==> config.mk <==
export PLATFORM = asap7
export DESIGN_NAME = key_debounce
export DESIGN_NICKNAME = d
export VERILOG_FILES = /design/src/rtl/key_debounce.sv
export SDC_FILE = /design/constraint.sdc
export NUM_CORES = 1
export LEC_CHECK = 0
export BUFFER_PORTS_ARGS = -buffer_cell BUFx4_ASAP7_75t_R
export CORE_MARGIN = 1
export CORE_UTILIZATION = 60
export CORNER = BC
export CTS_CLUSTER_DIAMETER = 10
export DETAILED_ROUTE_END_ITERATION = 10
export GPL_TIMING_DRIVEN = 0
export PLACE_DENSITY = 0.82
export SLEW_MARGIN = 20
export SYNTH_ARGS = -nofsm -noshare
export SYNTH_HDL_FRONTEND = slang
export SYNTH_SLANG_ARGS = --single-unit
==> constraint.sdc <==
# times in ps, capacitances in fF
create_clock -name clkin -period 275 [get_ports clkin]
set_input_delay 41.25 -clock clkin [delete_from_list [all_inputs] [get_ports clkin]]
set_output_delay 41.25 -clock clkin [all_outputs]
set_load 10 [all_outputs]
==> src/rtl/key_debounce.sv <==
// Debounces N_KEYS raw buttons against a prescaled sample tick and emits a clean level
// plus one-cycle press/release pulses. Define KEY_REPEAT_EN to add auto-repeat on held keys.
module key_debounce #(
    parameter int unsigned N_KEYS        = 8,
    parameter int unsigned SAMPLE_DIV    = 499999,
    parameter int unsigned STABLE_CNT    = 3,
    parameter int unsigned REPEAT_DELAY  = 50,
    parameter int unsigned REPEAT_PERIOD = 10
) (
    input  logic              clkin,
    input  logic              rst,
    input  logic [N_KEYS-1:0] keys_in,
    output logic [N_KEYS-1:0] key_level,
    output logic [N_KEYS-1:0] key_press,
    output logic [N_KEYS-1:0] key_release,
    output logic              sample_tick
);

    localparam int unsigned DIV_W  = (SAMPLE_DIV < 1) ? 1 : $clog2(SAMPLE_DIV + 1);
    localparam int unsigned CNT_W  = 4;
    localparam int unsigned HOLD_W = 8;

    typedef enum logic [1:0] {
        RELEASED    = 2'd0,
        PRESS_CHK   = 2'd1,
        PRESSED     = 2'd2,
        RELEASE_CHK = 2'd3
    } key_state_e;

    if (N_KEYS < 1 || N_KEYS > 16 || STABLE_CNT < 2 || STABLE_CNT > 15 ||
        REPEAT_DELAY < 1 || REPEAT_DELAY > 255 ||
        REPEAT_PERIOD < 1 || REPEAT_PERIOD > 255) begin : g_bad_param
        $error("key_debounce: parameter out of range");
    end

    logic [N_KEYS-1:0] sync1_q;
    logic [N_KEYS-1:0] sync2_q;
    logic [DIV_W-1:0]  div_q;
    logic              tick_q;

    key_state_e        state_q [N_KEYS];
    key_state_e        state_d [N_KEYS];
    logic [CNT_W-1:0]  cnt_q   [N_KEYS];
    logic [CNT_W-1:0]  cnt_d   [N_KEYS];
    logic [N_KEYS-1:0] level_q;
    logic [N_KEYS-1:0] level_d;
    logic [N_KEYS-1:0] press_q;
    logic [N_KEYS-1:0] press_d;
    logic [N_KEYS-1:0] release_q;
    logic [N_KEYS-1:0] release_d;
    logic [N_KEYS-1:0] accept_press_c;
    logic [N_KEYS-1:0] repeat_press_c;

    // Two-flop synchronizer per key
    always_ff @(posedge clkin or posedge rst) begin
        if (rst) begin
            sync1_q <= '0;
            sync2_q <= '0;
        end else begin
            sync1_q <= keys_in;
            sync2_q <= sync1_q;
        end
    end

    // Prescaler: tick is registered, high the cycle after the counter hits SAMPLE_DIV
    always_ff @(posedge clkin or posedge rst) begin
        if (rst) begin
            div_q  <= '0;
            tick_q <= 1'b0;
        end else if (div_q == DIV_W'(SAMPLE_DIV)) begin
            div_q  <= '0;
            tick_q <= 1'b1;
        end else begin
            div_q  <= div_q + DIV_W'(1);
            tick_q <= 1'b0;
        end
    end

    // Per-key debounce FSM state and registered outputs
    always_ff @(posedge clkin or posedge rst) begin
        if (rst) begin
            for (int i = 0; i < int'(N_KEYS); i++) begin
                state_q[i] <= RELEASED;
                cnt_q[i]   <= '0;
            end
            level_q   <= '0;
            press_q   <= '0;
            release_q <= '0;
        end else begin
            for (int i = 0; i < int'(N_KEYS); i++) begin
                state_q[i] <= state_d[i];
                cnt_q[i]   <= cnt_d[i];
            end
            level_q   <= level_d;
            press_q   <= press_d;
            release_q <= release_d;
        end
    end

    // Next-state logic; only sample ticks advance the FSMs
    always_comb begin
        for (int i = 0; i < int'(N_KEYS); i++) begin
            state_d[i]        = state_q[i];
            cnt_d[i]          = cnt_q[i];
            level_d[i]        = level_q[i];
            accept_press_c[i] = 1'b0;
            release_d[i]      = 1'b0;
            if (tick_q) begin
                unique case (state_q[i])
                    RELEASED: begin
                        if (sync2_q[i]) begin
                            state_d[i] = PRESS_CHK;
                            cnt_d[i]   = CNT_W'(1);
                        end
                    end
                    PRESS_CHK: begin
                        if (!sync2_q[i]) begin
                            state_d[i] = RELEASED;
                            cnt_d[i]   = '0;
                        end else begin
                            cnt_d[i] = cnt_q[i] + CNT_W'(1);
                            if ((cnt_q[i] + CNT_W'(1)) == CNT_W'(STABLE_CNT)) begin
                                state_d[i]        = PRESSED;
                                level_d[i]        = 1'b1;
                                accept_press_c[i] = 1'b1;
                            end
                        end
                    end
                    PRESSED: begin
                        if (!sync2_q[i]) begin
                            state_d[i] = RELEASE_CHK;
                            cnt_d[i]   = CNT_W'(1);
                        end
                    end
                    RELEASE_CHK: begin
                        if (sync2_q[i]) begin
                            state_d[i] = PRESSED;
                            cnt_d[i]   = '0;
                        end else begin
                            cnt_d[i] = cnt_q[i] + CNT_W'(1);
                            if ((cnt_q[i] + CNT_W'(1)) == CNT_W'(STABLE_CNT)) begin
                                state_d[i]   = RELEASED;
                                level_d[i]   = 1'b0;
                                release_d[i] = 1'b1;
                            end
                        end
                    end
                    default: begin
                        state_d[i] = RELEASED;
                        cnt_d[i]   = '0;
                    end
                endcase
            end
        end
    end

`ifdef KEY_REPEAT_EN
    logic [HOLD_W-1:0] hold_q [N_KEYS];
    logic [HOLD_W-1:0] hold_d [N_KEYS];
    logic [HOLD_W-1:0] hold_inc_c;
    logic [N_KEYS-1:0] rep_q;
    logic [N_KEYS-1:0] rep_d;

    always_ff @(posedge clkin or posedge rst) begin
        if (rst) begin
            for (int i = 0; i < int'(N_KEYS); i++) begin
                hold_q[i] <= '0;
            end
            rep_q <= '0;
        end else begin
            for (int i = 0; i < int'(N_KEYS); i++) begin
                hold_q[i] <= hold_d[i];
            end
            rep_q <= rep_d;
        end
    end

    // Hold counter: initial delay phase, then a shorter periodic phase (rep_q set)
    always_comb begin
        hold_inc_c = '0;
        for (int i = 0; i < int'(N_KEYS); i++) begin
            hold_d[i]         = hold_q[i];
            rep_d[i]          = rep_q[i];
            repeat_press_c[i] = 1'b0;
            hold_inc_c        = hold_q[i] + HOLD_W'(1);
            if (state_d[i] == RELEASED ||
                (state_q[i] == PRESS_CHK && state_d[i] == PRESSED)) begin
                hold_d[i] = '0;
                rep_d[i]  = 1'b0;
            end else if (tick_q && state_q[i] == PRESSED && state_d[i] == PRESSED) begin
                if (!rep_q[i] && hold_inc_c == HOLD_W'(REPEAT_DELAY)) begin
                    hold_d[i]         = '0;
                    rep_d[i]          = 1'b1;
                    repeat_press_c[i] = 1'b1;
                end else if (rep_q[i] && hold_inc_c == HOLD_W'(REPEAT_PERIOD)) begin
                    hold_d[i]         = '0;
                    repeat_press_c[i] = 1'b1;
                end else begin
                    hold_d[i] = hold_inc_c;
                end
            end
        end
    end
`else
    assign repeat_press_c = '0;
`endif

    assign press_d     = accept_press_c | repeat_press_c;

    assign key_level   = level_q;
    assign key_press   = press_q;
    assign key_release = release_q;
    assign sample_tick = tick_q;

endmodule

Yosys cells after proc, flatten, opt, wreduce, memory -nomap -nowiden --
Cells that the tools add are included.
Storage, ports and cells: logic and storage cells 370, input port bits 10, bits in registers 108, output and inout port bits 25
Cells by class: add/subtract/negate cells 9, reduce and logical (&&, ||, !) cells 40, mux-type cells 194, eq/ne operators 97
Operator list (count):
- two-way mux 4 bit | 32
- one-hot mux 4 bit (4 select lines) | 8
- two-way mux 2 bit | 48
- != test 2 bit (second input constant) | 48
- two-way mux 1 bit | 89
- one-hot mux 2 bit (4 select lines) | 8
- != test 3 bit (second input constant) | 16
- AND reduction 6 bit | 8
- AND reduction 5 bit | 8
- adder 4 x 1 -> 4 bit (second input constant) | 8
- == test 2 bit (second input constant) | 16
- == test 4 x 2 -> 1 bit (second input constant) | 8
- AND reduction 3 bit | 8
- adder 19 x 1 -> 19 bit (second input constant) | 1
- == test 19 bit (second input constant) | 1
- two-way mux 19 bit | 1
- == test 2 x 1 -> 1 bit (second input constant) | 8
- zero test 2 bit | 8
- one-hot mux 1 bit (2 select lines) | 8
- nonzero test 2 bit | 8

Logic depth before layout (Yosys ltp) --
Gate-level depths: netlist of run 1.
word-level depth 6, depth in mapped cells 5, gate-level depth less buffers 4

Least setup slack after synthesis of run 1 --
Ideal clock, no wire load.
kind register to register, from reg div_q[0], to reg div_q[11], setup time 14.7 ps, data required time 260.3 ps, slack 85.5 ps, stages on the path, launching flop included 6, buffers on the path 1, arrival time 174.8 ps, clock period less this slack 189.5 ps, path through DFFASRHQNx1 -> OR5x1 -> BUFx6f -> OR3x2 -> OR3x1 -> XOR2x2
On the way: longest elaborated chain between the ends 2, elaborated cells on any way between the ends 3, those cells by class add/sub (1); eq/ne (1); mux (1)
Ends and longest elaborated chain:
- start, declared | RTL line 38 | logic [DIV_W-1:0] div_q;
- start signal, assigned | RTL line 74 | div_q <= div_q + DIV_W'(1);
- adder 19 x 1 -> 19 bit / == test 19 bit (equally long branches) | RTL line 74, 70
- two-way mux 19 bit (*) | RTL line 70 | end else if (div_q == DIV_W'(SAMPLE_DIV)) begin
Mark *: on every way between the ends. The rest lies on a longest branch, timed or not. A chain may end at the register's enable or synchronous reset.

Worst setup path in the final report of run 1 --
from reg tick_q (netlist: sample_tick), to out sample_tick
RTL lines:
- start, declared | RTL line 39 | logic tick_q;
- start signal, assigned | RTL line 69 | tick_q <= 1'b0;
- start signal, assigned | RTL line 72 | tick_q <= 1'b1;
- start signal, assigned | RTL line 75 | tick_q <= 1'b0;
- end, declared | RTL line 16 | output logic sample_tick
No word-level cell between the ends.

==> summary.md, run 1 <==
| Metric | Value |
|---|---|
| Yosys reg bits | `108` |
| Peak VDD IR | `about 8.5 mV` |
| # diodes | `0` |
| Max Clock Skew | `3.53 ps` |
| Gate count after technology mapping | `roughly 460` |
| Final Hold Fails | `0` |
| Max-slew violation count | `0` |
| WP data required | `about 230 ps` |
| Seq/Total Area, Yosys | `0.554` |
| CTS tree | `done` |
| DRC viols | `0` |
| 1st-iter DRT viols | `slightly above 90` |
| Sw Share | `0.327` |
| Mapped cell area | `about 74 µm²` |
| WL final | `around 1.1 mm` |
| LEAKAGE | `41.6 nW` |
| Post-DRT Antenna Nets | `0` |
| RR Startpoint | `div_q[0]$_DFF_PP0_` |
| Non-filler cells, final | `712` |
| Fin crit period | `roughly 260 ps` |
| Power per cell area | `roughly 8000 nW/µm²` |
| Yosys warnings | `1` |
| Max clock buf depth | `2` |
| NumNets Final | `between 600 and 700` |
| CP Data Arrival Time | `between 200 and 250 ps` |
| Clk slew on worst S/H paths | `23 ps` |
| Buffers on Ports | `34` |
| H-tree levels | `3` |
| Power consumption | `a little over 0.7 mW` |
| Least-Margin Pin Slew | `47.8 ps` |
| Fmax | `slightly below 4000 MHz` |
| Initial DRT Pass Iterations | `4` |
| Setup CP Type | `reg -> out` |
| Worst min-delay path class | `in -> reg` |
| FF-to-FF setup slack | `about 76 ps` |
| Post-route cell area | `approximately 87 µm²` |
| Crit Path Max Fanout | `10` |
| Hold path endpoint | `sync1_q[5]$_DFF_PP0_` |
| Worst hold stages | `2` |
| WL/cell | `between 1.5 and 2 µm` |
| Internal Pwr Total | `about 0.48 mW` |
| Share of cells above drive strength 1 | `0.255` |
| Row count | `40` |
| Hpwl dp | `782 µm` |
| Finish-stage setup viols | `0` |
| Die Footprint | `around 170 µm²` |
| Comb power frac | `0.068` |
| Place WS | `56.1 ps` |
| Switching pwr | `~0.23 mW` |
| Initial core utilization | `0.618` |
| Gr ovfl total | `0` |
| Synthesis-to-layout area growth | `18.2%` |
| Vias in the first global route | `around 4,400` |
| Setup ws final | `~19 ps` |
| Library cells used by synthesis | `34` |
| Reg power frac | `0.496` |
| HP Start | `keys_in[5]` |
| CP Capture Type | `output port` |
| CTS Sinks | `roughly 110` |
| Via/cell ratio | `6.48` |
| Final core occ | `0.731` |
| Num ports | `35` |
| Tcrit/Tclk final | `0.931` |
| Num CTS Buffers | `9` |
| Post-CTS Resized | `0` |
| Clk Latency, worst-skew pair | `just under 50 ps` |
| RePlAce Congestion | `between 0.5 and 0.6` |
| Total core area | `roughly 120 µm²` |
| CP Launch Type | `flip-flop` |
| Hold_ws | `4.28 ps` |
| Global-route wire length before repair | `1.89 mm` |
| MaxCap Viol Count | `0` |
| DR vias | `approximately 4,600` |
| Clock power frac | `0.436` |
| Clock Tree Root | `BUFx4` |
| Avg Cell Area, Syn | `between 0.15 and 0.2 µm²` |
| Status | `finished clean` |
| Worst R2R Path Depth | `5` |
| RSZ-0062 raised after global routing | `false` |
| Die Ht | `13.1 µm` |
| Most frequent cells in the layout | `DFFASRHQNx1 (108), TIEHIx1 (108), INVx1 (79)` |
| TNS Setup | `0 ps` |
| Placed cell count | `approximately 690` |
| Placed Area | `between 80 and 90 µm²` |
| Chip width | `between 10 and 15 µm` |
| Largest net degree at the start of global routing | `53` |
| Worst r2r dst | `div_q[11]$_DFF_PP0_` |
| Worst relative slew slack | `0.851` |
| Total Routing Usage GR | `0.0842` |
## how the worst max path moves through the flow
stage	start	end	slack, ps	cells after the start
6_report	sample_tick$_DFF_PP0_	sample_tick	19	4
5_1_grt	sample_tick$_DFF_PP0_	sample_tick	9	4
4_1_cts	sample_tick$_DFF_PP0_	sample_tick	16	4
3_5_place_dp	sample_tick$_DFF_PP0_	sample_tick	56	4
3_3_place_gp	rst	key_release[7]$_DFF_PP0_	-31	2
2_1_floorplan	rst	cnt_q[0]$_DFFE_PP0P_	35	1
## what timing repair did
action                                  in CTS  in global routing
hold endpoints to repair                     9                  0
endpoints found under the setup margin       1                  0
setup buffers                                1                  0
hold buffers                                 9                  0
## sequential cells by signal, indices dropped and copies added (netlist names)
register,cells
key_level,8
sample_tick,1
cnt_q,32
sync2_q,8
sync1_q,8
key_release,8
state_q,16
key_press,8
div_q,19
## power by group through the flow
| stage | sequential (mW) | clock, mW | combinational, mW |
|---|---|---|---|
| 6_report | 0.352 | 0.310 | 0.0483 |
| 5_1_grt | 0.352 | 0.329 | 0.0516 |
| 4_1_cts | 0.352 | 0.315 | 0.0477 |
| 3_5_place_dp | 0.363 | 0 | 0.0449 |
| 3_3_place_gp | 0.364 | 0 | 0.0405 |
| 2_1_floorplan | 0.364 | 0 | 0.0335 |
## Yosys cell counts (all sizes together)
| cell type | instances | share of area |
|---|---|---|
| OAI22 | 4 | 0.0079 |
| AND5 | 10 | 0.016 |
| NAND3 | 1 | 0.0022 |
| DFFASRHQN | 108 | 0.55 |
| TIEHI | 1 | 0.00059 |
| OR2 | 10 | 0.013 |
| NOR2 | 14 | 0.017 |
| AO31 | 2 | 0.0063 |
| OA21 | 20 | 0.028 |
| AO32 | 4 | 0.0063 |
| NAND2 | 23 | 0.027 |
| XOR2 | 13 | 0.028 |
| NOR3 | 1 | 0.0022 |
| OA211 | 3 | 0.0047 |
| AOI21 | 5 | 0.0079 |
| AO21 | 25 | 0.030 |
| AND4 | 5 | 0.0069 |
| OR5 | 4 | 0.0063 |
| OAI21 | 23 | 0.036 |
| AND3 | 23 | 0.028 |
| AND2 | 16 | 0.019 |
| XNOR2 | 19 | 0.041 |
| OR4 | 10 | 0.014 |
| AOI22 | 5 | 0.0099 |
| INV | 81 | 0.048 |
| BUF | 8 | 0.0093 |
| OR3 | 26 | 0.032 |
## routing by layer
layer,global-route usage,wire length [µm],up-vias
M7,0,0,-
M2,0.180,376,2606
M3,0.182,596,219
M5,0.0176,21,0
M6,0,0,0
M4,0.0334,93,30
M1,-,-,1760
## cell type report
type	count	area (µm²)
plain buffers	8	0.685
clock buffers	10	1.15
clock inverters	5	0.423
fillers	571	32.2
inverters	81	3.59
multi-input cells	266	28.7
flip-flops and latches	108	40.9
well taps	80	2.33
tie cells	108	4.72
repair buffers	46	4.86
## critical path, cell delays in order (launching register included)
cell         delay (ps)
DFFASRHQNx1          47
BUFx2                31
INVx2                22
BUFx3                29
BUFx4                31
## cells by family (layout without fill, tap and decap cells)
kind of cell    Yosys count  after routing  share of synthesized area
other cells               1            108                   0.000592
compound gates           91             91                      0.136
simple gates            143            143                      0.182
buf+inv                  89            150                     0.0574
flops                   108            108                      0.554
xor+xnor                 32             32                     0.0694
(Power assumes the default switching activity.)
==> inputs of run 2 (changes only) <==
--- a/config.mk
+++ b/config.mk
@@ -5,6 +5,7 @@
 export SDC_FILE = /design/constraint.sdc
 export NUM_CORES = 1
 export LEC_CHECK = 0
+export ABC_AREA = 1
 export BUFFER_PORTS_ARGS = -buffer_cell BUFx4_ASAP7_75t_R
 export CORE_MARGIN = 1
 export CORE_UTILIZATION = 60
@@ -12,7 +13,7 @@
 export CTS_CLUSTER_DIAMETER = 10
 export DETAILED_ROUTE_END_ITERATION = 10
 export GPL_TIMING_DRIVEN = 0
-export PLACE_DENSITY = 0.82
+export PLACE_DENSITY = 0.81
 export SLEW_MARGIN = 20
 export SYNTH_ARGS = -nofsm -noshare
 export SYNTH_HDL_FRONTEND = slang
==> run 2 against run 1 <==
Design area rose by 13%. Clock skew grew 0.35 ps. Global-route usage shrank 0.42 points. Sequential share of layout area decreased by 5.5 points. Routed wire length up 7.9%. Setup slack improved by 35 ps. Clock-buffer cell count is 4 higher. Combinational power fell by 5.6%. Die area is 13% higher. Critical path type unchanged. Critical endpoint unchanged. Largest power group is now the clock network.
==> summary.md, run 2 <==
| Metric | Value |
|---|---|
| FF-to-FF setup slack | `around 100 ps` |
| Tcrit/Tclk final | `0.804` |
| Clk slew on worst S/H paths | `22 ps` |
| Fin crit period | `221 ps` |
| Peak VDD IR | `between 3 and 4 mV` |
| Clk Latency, worst-skew pair | `between 50 and 60 ps` |
| Worst relative slew slack | `0.780` |
| CP startpoint | `sample_tick$_DFF_PP0_` |
| CP Capture Type | `output port` |
| H-tree levels | `3` |
| DR vias | `between 4,000 and 5,000` |
| End point of the critical path | `sample_tick` |
| DRC viols | `0` |
| Commonest cells in the netlist | `DFFASRHQNx1 (108), INVx1 (100), NOR2x1 (71), NAND2x1 (63), AND2x2 (34)` |
| Total setup buffers inserted after CTS | `0` |
| RR Startpoint | `state_q[3]$_DFFE_PP0P_` |
| Total core area | `~140 µm²` |
| Finish-stage setup viols | `0` |
| Mapped cell area | `85.1 µm²` |
| Non-filler cells, final | `approximately 840` |
| WP data required | `between 200 and 250 ps` |
| Num ports | `35` |
| Power consumption | `0.758 mW` |
| CTS Sinks | `~110` |
| WL final | `about 1.2 mm` |
| Final Hold Fails | `0` |
| Die Footprint | `194 µm²` |
| Vias in the first global route | `roughly 4,800` |
| Post-CTS Resized | `0` |
| Die Ht | `approximately 14 µm` |
| Gr ovfl total | `0` |
| Gate count after technology mapping | `between 500 and 600` |
| CP Data Arrival Time | `180 ps` |
| # diodes | `0` |
| Share of cells above drive strength 1 | `0.225` |
| Fmax | `4520 MHz` |
| RSZ-0062 raised after global routing | `false` |
| Most frequent cells in the layout | `DFFASRHQNx1 (108), TIEHIx1 (108), INVx1 (99)` |
| Top Registers | `cnt_q (32), div_q (19), state_q (16)` |
| Buffers on Ports | `34` |
| Chip width | `~14 µm` |
| 1st-iter DRT viols | `83` |
| Crit Path Max Fanout | `10` |
| Worst min-delay path class | `in -> reg` |
| Yosys top cell by area | `DFFASRHQNx1` |
| CP Launch Type | `flip-flop` |
| Library cells used by synthesis | `33` |
| TNS Setup | `0 ps` |
| MaxCap Viol Count | `0` |
| Yosys reg bits | `about 110` |
| Synth async-reset ratio | `1.00` |
| Worst r2r dst | `state_q[2]$_DFFE_PP0P_` |
| Max clock buf depth | `2` |
| Yosys warnings | `1` |
| CTS tree | `done` |
| Setup ws final | `~54 ps` |
| Via/cell ratio | `5.92` |
| Avg Cell Area, Syn | `about 0.15 µm²` |
| Placed cell count | `~800` |
| Row count | `43` |
| Worst R2R Path Depth | `6` |
| Placed Area | `between 90 and 100 µm²` |
| Hpwl dp | `roughly 900 µm` |
| NumNets Final | `around 760` |
| Largest cells by area after synthesis | `DFFASRHQNx1 (48%), NOR2x1 (7.3%), NAND2x1 (6.5%), INVx1 (5.1%), XOR2x2 (5.1%)` |
| Max-slew violation count | `0` |
| Max Clock Skew | `between 3 and 4 ps` |
| Global-route wire length before repair | `2.07 mm` |
| Synth Flop Type | `DFFASRHQNx1` |
| RePlAce Congestion | `0.520` |
| Least-Margin Pin Slew | `70.5 ps` |
| Post-synth top area share | `0.481` |
| Post-DRT Antenna Nets | `0` |
| Hold buffers post-CTS | `8` |
| LEAKAGE | `about 48 nW` |
| Place WS | `approximately 100 ps` |
| Initial DRT Pass Iterations | `4` |
| Power per cell area | `between 7000 and 8000 nW/µm²` |
| Most flops, register | `cnt_q` |
| Synthesis-to-layout area growth | `16.4%` |
| Largest net degree at the start of global routing | `44` |
| Initial core utilization | `0.617` |
| Hold_ws | `between 4 and 5 ps` |
| Setup CP Type | `reg -> out` |
| Final core occ | `0.718` |
| Most common cell in the synthesized netlist | `DFFASRHQNx1` |
| Seq/Total Area, Yosys | `0.481` |
| Clock Tree Root | `BUFx4` |
| Status | `finished clean` |
| Total Routing Usage GR | `0.0801` |
| Num CTS Buffers | `9` |
| Largest register FFs | `32` |
| WL/cell | `about 1.4 µm` |
| Post-route cell area | `about 100 µm²` |
==> run 2: kinds of logic after synthesis <==
group                     count (synthesis)  share of synthesized area
other                                     1                   0.000514
xor gates and xnor gates                 31                     0.0587
buffers and inverters                   121                     0.0748
DFF                                     108                      0.481
and+or+nand+nor                         221                      0.252
AOI/OAI and AO/OA                       102                      0.134
==> run 2: worst min-delay path by stage <==
| stage | start | to | slack (ps) | cells after the start |
|---|---|---|---|---|
| 6_report | keys_in[2] | sync1_q[2]$_DFF_PP0_ | 4 | 2 |
| 5_1_grt | keys_in[7] | sync1_q[7]$_DFF_PP0_ | 0.1 | 2 |
| 4_1_cts | keys_in[7] | sync1_q[7]$_DFF_PP0_ | 3 | 2 |
| 3_5_place_dp | sync1_q[7]$_DFF_PP0_ | sync2_q[7]$_DFF_PP0_ | 31 | 1 |
| 3_3_place_gp | sync1_q[3]$_DFF_PP0_ | sync2_q[3]$_DFF_PP0_ | 31 | 1 |
| 2_1_floorplan | sync1_q[0]$_DFF_PP0_ | sync2_q[0]$_DFF_PP0_ | 31 | 1 |
==> run 2: critical path, cell delays in order, from the launching register on <==
cell and delay, ps:
DFFASRHQNx1 51, BUFx12f 20, INVx2 10, BUFx6f 16, BUFx4 28
==> run 2: final cells by class <==
type / instances / area [µm²]
fillers: 694 / 38.9
clock buffers: 14 / 1.87
flip-flops and latches: 108 / 40.9
plain buffers: 13 / 1.49
multi-input cells: 354 / 37.8
tie cells: 108 / 4.72
clock inverters: 2 / 0.146
repair buffers: 44 / 4.69
well taps: 86 / 2.51
inverters: 108 / 4.91
==> run 2: per-layer routing <==
layer | vias up | track usage | wire [µm]
M7 | - | 0 | 0
M6 | 0 | 0 | 0
M5 | 0 | 0.0205 | 27
M4 | 31 | 0.0265 | 77
M3 | 179 | 0.172 | 633
M2 | 2734 | 0.173 | 437
M1 | 2010 | - | -
==> run 2: power breakdown <==
part	internal [mW]	leakage (nW)	switching, mW
registers	0.347	11.1	0.00433
logic	0.0130	35.6	0.0325
clock network	0.177	1.66	0.184
total	0.537	48.4	0.221
